`src/rtl/mem_arbiter.sv`:
```
// mem_arbiter: shares one slow 128-bit line memory port between the I-cache and the D-cache.
//
// One cache is granted at a time. The granted request is captured into the registered mem_*
// outputs and held until mem_ready. The ready pulse is routed back to the granted side only.
// Sequence: StIdle -> StBusyI | StBusyD -> StRelease -> StIdle. The single StRelease cycle
// gives the cache FSM time to drop its request, so the same transaction is not issued twice.
//
// Build option (macro ARB_RR_EN):
//   defined   - round-robin selection; rr_last_q records the side granted last.
//   undefined - D has fixed priority. I is forced once STARVE_LIMIT consecutive D grants
//               have happened while I was waiting.
//
// Ports:
//   clk, rst_n                   clock; asynchronous active-low reset
//   I_read/I_write/I_addr/I_wdata I-cache request (read and write together forwards a write)
//   I_rdata, I_ready             I-cache response (I_rdata is mem_rdata; I_ready qualifies it)
//   D_*                          same set for the D-cache
//   mem_read/mem_write/mem_addr/mem_wdata  registered memory request
//   mem_rdata, mem_ready         memory response; mem_ready is a 1-cycle pulse
module mem_arbiter #(
  parameter int unsigned ADDR_W       = 28,
  parameter int unsigned DATA_W       = 128,
  parameter int unsigned STARVE_LIMIT = 4
) (
  input  logic              clk,
  input  logic              rst_n,
  input  logic              I_read,
  input  logic              I_write,
  input  logic [ADDR_W-1:0] I_addr,
  input  logic [DATA_W-1:0] I_wdata,
  output logic [DATA_W-1:0] I_rdata,
  output logic              I_ready,
  input  logic              D_read,
  input  logic              D_write,
  input  logic [ADDR_W-1:0] D_addr,
  input  logic [DATA_W-1:0] D_wdata,
  output logic [DATA_W-1:0] D_rdata,
  output logic              D_ready,
  output logic              mem_read,
  output logic              mem_write,
  output logic [ADDR_W-1:0] mem_addr,
  output logic [DATA_W-1:0] mem_wdata,
  input  logic [DATA_W-1:0] mem_rdata,
  input  logic              mem_ready
);

  typedef enum logic [1:0] {StIdle, StBusyI, StBusyD, StRelease} state_e;

  state_e              state_q, state_d;
  logic                mem_read_q, mem_read_d;
  logic                mem_write_q, mem_write_d;
  logic [ADDR_W-1:0]   mem_addr_q, mem_addr_d;
  logic [DATA_W-1:0]   mem_wdata_q, mem_wdata_d;

  logic req_i, req_d;
  logic grant_i, grant_d;

  assign req_i = I_read | I_write;
  assign req_d = D_read | D_write;

`ifdef ARB_RR_EN
  localparam logic SideI = 1'b0;
  localparam logic SideD = 1'b1;

  logic rr_last_q, rr_last_d;

  // When both sides request, the side not granted last wins.
  assign grant_d = req_d & (~req_i | (rr_last_q == SideI));
  assign grant_i = req_i & ~grant_d;

  always_comb begin
    rr_last_d = rr_last_q;
    if (state_q == StIdle) begin
      if (grant_d) begin
        rr_last_d = SideD;
      end else if (grant_i) begin
        rr_last_d = SideI;
      end
    end
  end

  always_ff @(posedge clk or negedge rst_n) begin
    if (!rst_n) begin
      rr_last_q <= SideI;
    end else begin
      rr_last_q <= rr_last_d;
    end
  end
`else
  localparam logic [3:0] StarveMax = 4'(STARVE_LIMIT);

  // Number of consecutive D grants made while I was waiting.
  logic [3:0] starve_q, starve_d;
  logic       force_i;

  assign force_i = req_i & (starve_q == StarveMax);
  assign grant_d = req_d & ~force_i;
  assign grant_i = req_i & ~grant_d;

  always_comb begin
    starve_d = starve_q;
    if (state_q == StIdle) begin
      if (grant_i) begin
        starve_d = '0;
      end else if (grant_d) begin
        if (!req_i) begin
          starve_d = '0;
        end else if (starve_q != StarveMax) begin
          starve_d = starve_q + 4'd1;
        end
      end
    end
  end

  always_ff @(posedge clk or negedge rst_n) begin
    if (!rst_n) begin
      starve_q <= '0;
    end else begin
      starve_q <= starve_d;
    end
  end
`endif

  always_comb begin
    state_d     = state_q;
    mem_read_d  = mem_read_q;
    mem_write_d = mem_write_q;
    mem_addr_d  = mem_addr_q;
    mem_wdata_d = mem_wdata_q;
    unique case (state_q)
      StIdle: begin
        // A simultaneous read+write is illegal; the write takes precedence.
        if (grant_d) begin
          state_d     = StBusyD;
          mem_write_d = D_write;
          mem_read_d  = D_read & ~D_write;
          mem_addr_d  = D_addr;
          mem_wdata_d = D_wdata;
        end else if (grant_i) begin
          state_d     = StBusyI;
          mem_write_d = I_write;
          mem_read_d  = I_read & ~I_write;
          mem_addr_d  = I_addr;
          mem_wdata_d = I_wdata;
        end
      end
      StBusyI, StBusyD: begin
        if (mem_ready) begin
          state_d     = StRelease;
          mem_read_d  = 1'b0;
          mem_write_d = 1'b0;
        end
      end
      StRelease: begin
        state_d = StIdle;
      end
      default: begin
        state_d = StIdle;
      end
    endcase
  end

  always_ff @(posedge clk or negedge rst_n) begin
    if (!rst_n) begin
      state_q     <= StIdle;
      mem_read_q  <= 1'b0;
      mem_write_q <= 1'b0;
      mem_addr_q  <= '0;
      mem_wdata_q <= '0;
    end else begin
      state_q     <= state_d;
      mem_read_q  <= mem_read_d;
      mem_write_q <= mem_write_d;
      mem_addr_q  <= mem_addr_d;
      mem_wdata_q <= mem_wdata_d;
    end
  end

  assign mem_read  = mem_read_q;
  assign mem_write = mem_write_q;
  assign mem_addr  = mem_addr_q;
  assign mem_wdata = mem_wdata_q;

  // mem_ready outside a busy state never reaches either cache.
  assign I_ready = (state_q == StBusyI) & mem_ready;
  assign D_ready = (state_q == StBusyD) & mem_ready;
  assign I_rdata = mem_rdata;
  assign D_rdata = mem_rdata;

endmodule

```
`config.mk`:
```
export PLATFORM = asap7
export DESIGN_NAME = mem_arbiter
export DESIGN_NICKNAME = d
export VERILOG_FILES = /design/src/rtl/mem_arbiter.sv
export SDC_FILE = /design/constraint.sdc
export NUM_CORES = 1
export LEC_CHECK = 0
export BUFFER_PORTS_ARGS = -buffer_cell BUFx4_ASAP7_75t_R
export CORE_AREA = 1.5 1.5 27.9 28.1
export CORNER = TC
export DETAILED_ROUTE_END_ITERATION = 7
export DIE_AREA = 0 0 29.4 29.6
export PLACE_DENSITY = 0.57
export SLEW_MARGIN = 20
export SYNTH_ARGS = -nofsm -noshare
export SYNTH_HDL_FRONTEND = slang
export SYNTH_SLANG_ARGS = --single-unit
export TNS_END_PERCENT = 1
```
`constraint.sdc`:
```
# times in ps, capacitances in fF
create_clock -name clk -period 310 [get_ports clk]
set_input_delay 46.5 -clock clk [delete_from_list [all_inputs] [get_ports clk]]
set_output_delay 46.5 -clock clk [all_outputs]
set_load 1 [all_outputs]
```
==> results.md, run 1 <==
* DR iter-0 viols at 266
* Final HPWL DP at 4283 µm
* Drt pass-1 iters at 4
* Yosys top cell by area: DFFASRHQNx1
* Wire length on M4 at 776 µm
* Crit. End Element: output port
* Seq/Total Area, Yosys at 0.3844
* Die Width at 29.40 µm
* Share of cells above drive strength 1 at 0.5209
* Period minus WS final at 300.0 ps
* # rows at 98
* Placed Area at 205.4 µm²
* Worst skew pair latency at 82 ps
* Fmax at 3333 MHz
* CP startpoint: state_q[1]
* Crit path cell chain: BUFx3 > INVx1 > AND3x2 > BUFx4
* Mapped cell area at 161.7 µm²
* DRT Wirelength at 5525 µm
* DR WL/cell at 2.802 µm
* Drt drc at 0
* Bufs and invs on worst path at 3
* IO buf count at 478
* Final Non-Filler Cells at 1972
* Ys Warns at 1
* Post-synthesis register bit count at 164
* Synth top area cells: DFFASRHQNx1 38%, BUFx2 15%, OA211x2 11%
* Worst min path class: in2reg
* Syn Area/Cell at 0.1198 µm²
* M2 wire length at 2076 µm
* Hold Violations, Final at 0
* Synthesized netlist cell count at 1350
* First-pass GRT wire length at 7883 µm
* Die Y-Extent at 29.60 µm
* Worst-path fanout max at 4
* Pwr/cell area at 21610 mW/mm²
* Max-slew headroom at 0.6887
* Critical Path Max Stage Delay at 64 ps
* CTS tree: built
* IO Pins at 863
* Inserted Diodes at 0
* Status: finished clean
* CTS root buf: BUFx8
* Library cells used by synthesis at 27
* Final Max Tran Viols at 0
* Nets at 2160
* Maxcap violations at 0
* Placed insts at 1935
* Vias in the first global route at 12400
* Area delta synth->final at 32.24%
* Die ar. at 870.2 µm²
* Clock skew at 5.257 ps
* Startpoint types: flip-flop
* CP Class: reg2out
* Setup violators final at 0
* Hold Crit Start: D_write
* Total GRT Usage at 0.07363
* Clock Path Buffers at 2
* M3 Wirelength at 2094 µm
* CP max stage cell: DFFASRHQNx1
* Slew @ Worst Pin at 99.62 ps
* Critical path data required time at 264 ps
* TritonCTS buffer count at 17
* Reg2Reg Launch Point: state_q[0]
* Worst Setup Slack, final at 10.00 ps
* Final period utilization at 0.9677
* Core area at 697.3 µm²
* Reg clk slew, reported paths at 14 ps
* Routed vias/inst at 6.763
* CP Data Arrival Time at 254 ps
* Pin count of the biggest net entering global routing at 49
* CTS H-tree depth at 4
* Final Instance Area at 213.9 µm²
* Unrepaired setup endpoints after global routing: yes
* Leakage at 171.2 nW
* Crit path max-delay family: buffers and inverters
* Initial core utilization at 0.2319
* Yosys top cell area share at 0.3844
* Pre-CTS worst setup slack at 21.41 ps
* Power Total at 0.004622 W
* Post-route ant nets at 0
* Via count at 13340
* VDD IR-drop max at 0.008264 V
* Total grt overflow at 0
* CTS Sinks at 164
* RePlAce Congestion at 0.5501
## worst register-to-register path, stage delays in order, from the launching register on
cell and delay (ps):
DFFASRHQNx1 62, NAND2x1 20, AO21x2 34, BUFx6f 23, BUFx6f 39, OR4x1 71
OA211x2 36
## cell type report
| cell class | count | area [µm²] |
|---|---|---|
| inverter | 164 | 7.173 |
| clock buffer | 19 | 5.686 |
| multi-input combinational | 658 | 65.61 |
| fill | 3240 | 483.4 |
| sequential | 164 | 62.17 |
| tap | 246 | 7.173 |
| timing repair buffer | 544 | 56.66 |
| clock inverter | 13 | 2.216 |
| tie | 164 | 7.173 |
## layer usage
| layer | track usage | vias to the layer above |
|---|---|---|
| M1 | - | 4757 |
| M2 | 0.1638 | 6901 |
| M3 | 0.1176 | 1026 |
| M4 | 0.04471 | 452 |
| M5 | 0.03099 | 195 |
| M6 | 0.01879 | 6 |
| M7 | 0 | - |
## registers in the layout (all words and copies together) (netlist names)
name,count
mem_addr,28
mem_wdata,128
mem_read,1
state_q,2
starve_q,4
mem_write,1
## stage by stage
stage          hold WS, ps    util  TNS, ps
2_1_floorplan        25.34       -        0
3_3_place_gp         69.23  0.2946        0
3_5_place_dp         69.73  0.2946        0
4_1_cts              1.024  0.3064        0
5_1_grt              2.075  0.3067  -0.4018
6_report             5.760  0.3067        0
## cells by family (layout without fill, tap and decap cells)
| logic type | count (synthesis) | in the layout | synth area share |
|---|---|---|---|
| flip-flops | 164 | 164 | 0.3844 |
| other | 1 | 164 | 0.0002705 |
| AND/OR/NAND/NOR | 485 | 485 | 0.2788 |
| AO/OA/AOI/OAI | 173 | 173 | 0.1260 |
| buffers and inverters | 527 | 740 | 0.2105 |
## synth_stat cells, drive strengths merged
| cell type | n |
|---|---|
| AND5 | 1 |
| OA211 | 156 |
| OAI22 | 1 |
| NOR3 | 1 |
| DFFASRHQN | 164 |
| OR4 | 158 |
| OAI21 | 3 |
| OA31 | 1 |
| AO221 | 1 |
| AND4 | 1 |
| NAND2 | 159 |
| AO21 | 2 |
| INV | 164 |
| OR3 | 2 |
| TIEHI | 1 |
| OR2 | 158 |
| OA21 | 1 |
| NOR2 | 3 |
| AOI211 | 1 |
| BUF | 363 |
| AND3 | 2 |
| OA22 | 2 |
| AOI21 | 5 |
## power breakdown
group,leakage [nW],switching (W),internal [W]
Clock,10.7,0.000318,0.000416
Combinational,130,0.00105,0.00148
Sequential,30.8,0.000235,0.00112
Total,171,0.00160,0.00302
## final timing paths
kind                                 endpoint  slack (ps)  cells past startpoint
worst max-delay path                  D_ready          10                      4
worst min-delay path                 mem_read           6                      4
worst max register to register  mem_wdata[80]          17                      6
worst min register to register       mem_read          69                      2
max in group asynchronous       mem_wdata[27]         207                      4
min in group asynchronous        mem_addr[12]          15                      3
## cell usage in the layout, fill, tap and decap left out, types with 2 or more instances in the layout
cell type | netlist | final
NAND2x1 | 159 | 159
OA211x2 | 156 | 156
AOI21x1 | 5 | 5
TIEHIx1 | 1 | 164
OA22x2 | 2 | 2
INVx5 | 0 | 3
INVx3 | 0 | 3
BUFx8 | 0 | 2
OAI21x1 | 3 | 3
BUFx6f | 1 | 35
CKINVDCx5p33 | 0 | 3
DFFASRHQNx1 | 164 | 164
INVx6 | 0 | 2
INVx1 | 164 | 164
BUFx10 | 0 | 2
NOR2x1 | 2 | 2
OR3x1 | 2 | 2
OR4x1 | 158 | 158
BUFx3 | 20 | 26
BUFx2 | 341 | 4
OR2x2 | 158 | 158
BUFx4 | 0 | 478
BUFx16f | 0 | 16
## timing repair
item,4_1_cts,5_1_grt
endpoints found under the hold margin,25,0
setup buffers,0,1
endpoints found under the setup margin,2,2
hold buffers,4,0
gates resized for setup,2,1
No activity file was read; power rests on OpenSTA's default activity.
==> inputs of run 2 (changes only) <==
- ABC_AREA: not set -> 1
- ABC_CLOCK_PERIOD_IN_PS: not set -> 310
- CORE_AREA: 1.5 1.5 27.9 28.1 -> 1.5 1.5 28 28.2
- DIE_AREA: 0 0 29.4 29.6 -> 0 0 29.5 29.7
==> results.md, run 2 <==
* Status: finished clean (unchanged)
* Synth top area cells: DFFASRHQNx1 38%, AOI21x1 23%, BUFx2 12% (was DFFASRHQNx1 38%, BUFx2 15%, OA211x2 11%)
* Most frequent cells in the layout: 478 x BUFx4, 319 x AOI21x1, 318 x BUFx2 (was 478 x BUFx4, 164 x INVx1, 164 x DFFASRHQNx1, 164 x TIEHIx1, 159 x NAND2x1)
* Reg2reg end: mem_wdata[48] (was mem_wdata[80])
* M2 wire length at 1896 µm (was 2076 µm)
* Hold Violations, Final at 0 (unchanged)
* Post-synthesis register bit count at 164 (unchanged)
* Setup violators final at 0 (unchanged)
* CTS tree: built (unchanged)
* Area delta synth->final at 48.77% (was 32.24%)
* Period minus WS final at 300.1 ps (was 300.0 ps)
* R2r worst-path depth at 7 (was 6)
* Syn Area/Cell at 0.1226 µm² (was 0.1198 µm²)
* VDD IR-drop max at 0.005834 V (was 0.008264 V)
* Die Y-Extent at 29.70 µm (was 29.60 µm)
* Maxcap violations at 0 (unchanged)
* Setup TNS at 0 ps (unchanged)
* FF-to-FF setup slack at 10 ps (was 17 ps)
* Wire length on M4 at 639 µm (was 776 µm)
* Ys Warns at 1 (unchanged)
* Reg2Reg Launch Point: state_q[1] (was state_q[0])
* Fmax at 3332 MHz (was 3333 MHz)
* Yosys top cell area share at 0.3809 (was 0.3844)
* DRT Wirelength at 5454 µm (was 5525 µm)
* Startpoint types: flip-flop (unchanged)
* TritonCTS buffer count at 17 (unchanged)
* Clock Path Buffers at 2 (unchanged)
* Final Core Density at 0.3468 (was 0.3067)
* Reg clk slew, reported paths at 14 ps (about the same)
* Inserted Diodes at 0 (unchanged)
* Final period utilization at 0.9681 (was 0.9677)
* Placed insts at 1962 (was 1935)
* CTS H-tree depth at 4 (unchanged)
* Total grt overflow at 0 (unchanged)
* Share of cells above drive strength 1 at 0.4402 (was 0.5209)
* CTS Sinks at 164 (unchanged)
* IO Pins at 863 (unchanged)
* M3 Wirelength at 2358 µm (was 2094 µm)
* IO buf count at 478 (unchanged)
* CTS root buf: BUFx8 (unchanged)
* Mapped cell area at 163.2 µm² (was 161.7 µm²)
* Clock skew at 7.991 ps (was 5.257 ps)
* DR iter-0 viols at 152 (was 266)
* Crit. End Element: flip-flop (was output port)
* Drt drc at 0 (unchanged)
* Leakage at 184.0 nW (was 171.2 nW)
* Die ar. at 876.2 µm² (was 870.2 µm²)
* Total GRT Usage at 0.07394 (was 0.07363)
* CP Class: reg2reg (was reg2out)
* Yosys top cell by area: DFFASRHQNx1 (unchanged)
* Drt pass-1 iters at 4 (unchanged)
* Via count at 14000 (was 13340)
* Max FFs per register at 128 (unchanged)
* Commonest non-fill, non-tap cell in the layout: BUFx4 (unchanged)
* # rows at 98 (unchanged)
* Core area at 700.1 µm² (was 697.3 µm²)
* Worst min path class: in2reg (unchanged)
* Synth cell count leaders: 319 x AOI21x1, 278 x BUFx2, 169 x NOR2x1, 166 x INVx1, 166 x NAND2x1 (was 341 x BUFx2, 164 x DFFASRHQNx1, 164 x INVx1, 159 x NAND2x1)
* Vias in the first global route at 13650 (was 12400)
* Routed vias/inst at 6.033 (was 6.763)
* Synthesized netlist cell count at 1331 (was 1350)
* Hold Crit Start: D_wdata[107] (was D_write)
* Unrepaired setup endpoints after global routing: yes (unchanged)
* CP Data Arrival Time at 361 ps (was 254 ps)
* Final Non-Filler Cells at 2320 (was 1972)
* Final Max Tran Viols at 0 (unchanged)
* Pin count of the biggest net entering global routing at 41 (was 49)
* Post-synth ARST share at 1.000 (unchanged)
* RePlAce Congestion at 0.5537 (was 0.5501)
* Top-count cell post-synth: AOI21x1 (was BUFx2)
* Die Width at 29.50 µm (was 29.40 µm)
* Power Total at 0.005113 W (was 0.004622 W)
* Hold endpoint: mem_wdata[107] (was mem_read)
* Max-slew headroom at 0.6988 (was 0.6887)
* Hold depth at 3 (was 4)
* Final HPWL DP at 4282 µm (was 4283 µm)
* Nets at 2508 (was 2160)
* Post-route ant nets at 0 (unchanged)
* Worst-path fanout max at 25 (was 4)
* Pwr/cell area at 21050 mW/mm² (was 21610 mW/mm²)
* Worst skew pair latency at 83 ps (was 82 ps)
* Slew @ Worst Pin at 96.39 ps (was 99.62 ps)
* Main flop type after synthesis: DFFASRHQNx1 (unchanged)
* Seq/Total Area, Yosys at 0.3809 (was 0.3844)
* DR WL/cell at 2.351 µm (was 2.802 µm)
* Initial core utilization at 0.2331 (was 0.2319)
* Library cells used by synthesis at 23 (was 27)
* First-pass GRT wire length at 8044 µm (was 7883 µm)
* Critical path data required time at 370 ps (was 264 ps)
[run 2: changes by cell type in the layout (fill, tap and decap cells not counted), moves of 4 or more]
cell	change
OA211x2	-156
AOI21x1	+314
BUFx2	+314
OAI21x1	+4
OR2x2	-158
BUFx3	+9
OR4x1	-158
NOR2x1	+167
NAND2x1	+7
[run 2: report_power, final]
part	switching (W)	leakage (nW)	internal, W	total, W
sequential	0.0000919	30.4	0.00113	0.00123
clock	0.000321	10.3	0.000397	0.000718
combinational	0.00163	143	0.00154	0.00317
[run 2: worst max path at each step]
stage	start	end	slack (ps)	depth (start not counted)
2_1_floorplan	starve_q[3]	mem_wdata[100]	53	8
3_3_place_gp	starve_q[3]	mem_wdata[3]	14	8
3_5_place_dp	starve_q[3]	mem_addr[24]	12	8
4_1_cts	starve_q[3]	mem_wdata[58]	4	9
5_1_grt	starve_q[3]	mem_wdata[92]	-0.5	10
6_report	state_q[1]	mem_wdata[48]	10	7
[run 2: per-stage QoR]
step | setup slack (ps) | instance area [µm²] | hold slack, ps
floorplan | 53.31 | 170.4 | 25.34
global placement | 14.28 | 210.9 | 69.91
detailed placement | 11.83 | 210.9 | 69.86
CTS | 3.662 | 241.7 | 1.051
global route | -0.4711 | 242.8 | 0.9305
finish | 9.875 | 242.8 | 3.925
[run 2: area by class of cell]
cell class                 count  area, µm²
fill                        3330      457.3
inverter                     167      7.421
clock buffer                  18      5.380
tap                          246      7.173
clock inverter                14      2.347
multi-input combinational    674      69.04
sequential                   164      62.17
tie                          164      7.173
timing repair buffer         873      82.13
[run 2: kinds of logic after synthesis]
group                  Yosys count  share of synthesized area
AO/OA/AOI/OAI                  330                     0.2365
XOR/XNOR                         1                  0.0009826
buffers and inverters          492                     0.1959
flip-flops                     164                     0.3809
other                            1                  0.0002680
AND/OR/NAND/NOR                343                     0.1854
[run 2: worst max-delay path, stage by stage (launching register included)]
cell and delay [ps]:
DFFASRHQNx1 62, NAND2x1 21, AOI21x1 38, BUFx6f 44, BUFx6f 40, NOR2x1 20, AOI21x1 14, BUFx2 19
[run 2: repair_timing]
action | 4_1_cts | 5_1_grt
setup buffers | 0 | 8
hold endpoints to repair | 188 | 0
endpoints found under the setup margin | 0 | 109
gates resized for setup | 0 | 3
hold buffers | 317 | 0
[run 2: metal layers]
| layer | track usage | vias up |
|---|---|---|
| M2 | 0.1537 | 7233 |
| M3 | 0.1331 | 887 |
| M1 | - | 5143 |
| M4 | 0.03719 | 486 |
| M7 | 0 | - |
| M5 | 0.03006 | 239 |
| M6 | 0.02100 | 8 |
==> inputs of run 3 (changes only) <==
- RECOVER_POWER: not set -> 50
==> results.md, run 3 (same netlist as run 2, synthesis figures left out) <==
* Placed insts at 1962 (unchanged)
* Drt drc at 0 (unchanged)
* Status: finished clean (unchanged)
* Setup violators final at 0 (unchanged)
* Hold Violations, Final at 0 (unchanged)
* Period minus WS final at 299.2 ps (was 300.1 ps)
* Die Y-Extent at 29.70 µm (unchanged)
* Most frequent cells in the layout: 477 x BUFx4, 325 x BUFx2, 319 x AOI21x1 (was 478 x BUFx4, 319 x AOI21x1, 318 x BUFx2)
* Total GRT Usage at 0.07394 (unchanged)
* Pre-CTS worst setup slack at 11.83 ps (unchanged)
* Worst-path fanout max at 25 (unchanged)
* Core area at 700.1 µm² (unchanged)
* Reg2Reg Launch Point: state_q[1] (unchanged)
* FF-to-FF setup slack at 11 ps (was 10 ps)
* Routed vias/inst at 6.028 (was 6.033)
* M2 wire length at 1891 µm (was 1896 µm)
* Die Width at 29.50 µm (unchanged)
* IO Pins at 863 (unchanged)
* Pin count of the biggest net entering global routing at 41 (unchanged)
* Worst skew pair latency at 83 ps (about the same)
* CP Data Arrival Time at 360 ps (was 361 ps)
* CP Class: reg2reg (unchanged)
* CTS Sinks at 164 (unchanged)
* Crit path to: mem_wdata[37] (was mem_wdata[48])
* Pwr/cell area at 21070 mW/mm² (was 21050 mW/mm²)
* TritonCTS buffer count at 17 (unchanged)
* Crit. End Element: flip-flop (unchanged)
* Maxcap violations at 0 (unchanged)
* Initial core utilization at 0.2331 (unchanged)
* R2r worst-path depth at 7 (unchanged)
* Setup TNS at 0 ps (unchanged)
* CP startpoint: state_q[1] (unchanged)
* Post-route ant nets at 0 (unchanged)
* Clock Path Buffers at 2 (unchanged)
* Critical path data required time at 371 ps (was 370 ps)
* Worst Setup Slack, final at 10.82 ps (was 9.875 ps)
* Final period utilization at 0.9651 (was 0.9681)
* M3 Wirelength at 2358 µm (unchanged)
* Startpoint types: flip-flop (unchanged)
* CTS tree: built (unchanged)
* IO buf count at 478 (unchanged)
* Total grt overflow at 0 (unchanged)
* Area delta synth->final at 48.59% (was 48.77%)
* CTS H-tree depth at 4 (unchanged)
* Worst min path class: in2reg (unchanged)
* Clock skew at 7.988 ps (was 7.991 ps)
* Inserted Diodes at 0 (unchanged)
* Multi-input gate area at 69.04 µm² (unchanged)
* Fillcell total at 3333 (was 3330)
* Final Max Tran Viols at 0 (unchanged)
* Commonest non-fill, non-tap cell in the layout: BUFx4 (unchanged)
* Reg clk slew, reported paths at 14 ps (about the same)
* Die ar. at 876.2 µm² (unchanged)
* VDD IR-drop max at 0.005831 V (was 0.005834 V)
* Register Area at 62.17 µm² (unchanged)
* Reg2reg end: mem_wdata[37] (was mem_wdata[48])
* CTS root buf: BUFx8 (unchanged)
* Hold Crit Start: D_wdata[107] (unchanged)
* DR WL/cell at 2.350 µm (was 2.351 µm)
* Max FFs per register at 128 (unchanged)
* Fmax at 3343 MHz (was 3332 MHz)
* Unrepaired setup endpoints after global routing: yes (unchanged)
* Final HPWL DP at 4282 µm (unchanged)
* Max-slew headroom at 0.5322 (was 0.6988)
* Drt pass-1 iters at 4 (unchanged)
* Nets at 2508 (unchanged)
* Final Non-Filler Cells at 2320 (unchanged)
* Vias in the first global route at 13650 (unchanged)
* Slew @ Worst Pin at 149.7 ps (was 96.39 ps)
* # rows at 98 (unchanged)
* Share of cells above drive strength 1 at 0.4402 (unchanged)
* First-pass GRT wire length at 8044 µm (unchanged)
* Final Core Density at 0.3464 (was 0.3468)
* DRT Wirelength at 5453 µm (was 5454 µm)
* Leakage at 183.4 nW (was 184.0 nW)
* DR iter-0 viols at 134 (was 152)
* Via count at 13990 (was 14000)
* RePlAce Congestion at 0.5537 (unchanged)
* Wire length on M4 at 639 µm (unchanged)
-- run 3: critical path, stage by stage (launching register included) --
cell and delay, ps:
DFFASRHQNx1 62, NAND2x1 21, AOI21x1 38, BUFx6f 44, BUFx6f 40, NOR2x1 20, AOI21x1 15, BUFx2 19
-- run 3: final cells by class --
cell class / instances / share of cell area
Tap cell: 246 / 0.02958
Clock buffer: 18 / 0.02218
Tie cell: 164 / 0.02958
Clock inverter: 14 / 0.009678
Sequential cell: 164 / 0.2563
Multi-Input combinational cell: 674 / 0.2846
Inverter: 167 / 0.03060
Timing Repair Buffer: 873 / 0.3374
-- run 3: per-layer routing --
layer | GRT usage | share of wire | vias to the layer above
M3 | 0.1331 | 0.43 | 893
M5 | 0.03006 | 0.073 | 218
M4 | 0.03719 | 0.12 | 489
M2 | 0.1537 | 0.35 | 7224
M6 | 0.02100 | 0.030 | 18
M1 | - | - | 5143
M7 | 0 | 0.00037 | -
-- run 3: timing repair --
action / in CTS / in global routing
endpoints found under the hold margin: 188 / 0
resized for setup: 0 / 3
setup endpoints to repair: 0 / 109
setup buffers: 0 / 8
hold buffers: 317 / 0
-- run 3: power by group --
part / internal, W / switching (W)
Combinational: 0.00154 / 0.00163
Sequential: 0.00113 / 0.0000919
Clock: 0.000397 / 0.000321
Total: 0.00307 / 0.00204
-- run 3: how the worst min path moves through the flow --
stage,cells past startpoint,endpoint
finish,3,mem_wdata[107]
detailed placement,3,mem_wdata[8]
floorplan,0,mem_addr[0]
global placement,3,mem_addr[24]
CTS,4,mem_write
global route,3,mem_wdata[107]
-- run 3: metrics by stage --
stage          hold WS (ps)  area [µm²]  power, W
4_1_cts               1.051       241.7  0.005141
2_1_floorplan         25.34       170.4  0.003046
3_5_place_dp          69.86       210.9  0.004005
6_report              4.035       242.5  0.005110
3_3_place_gp          69.91       210.9  0.003992
5_1_grt              0.9305       242.5  0.005344
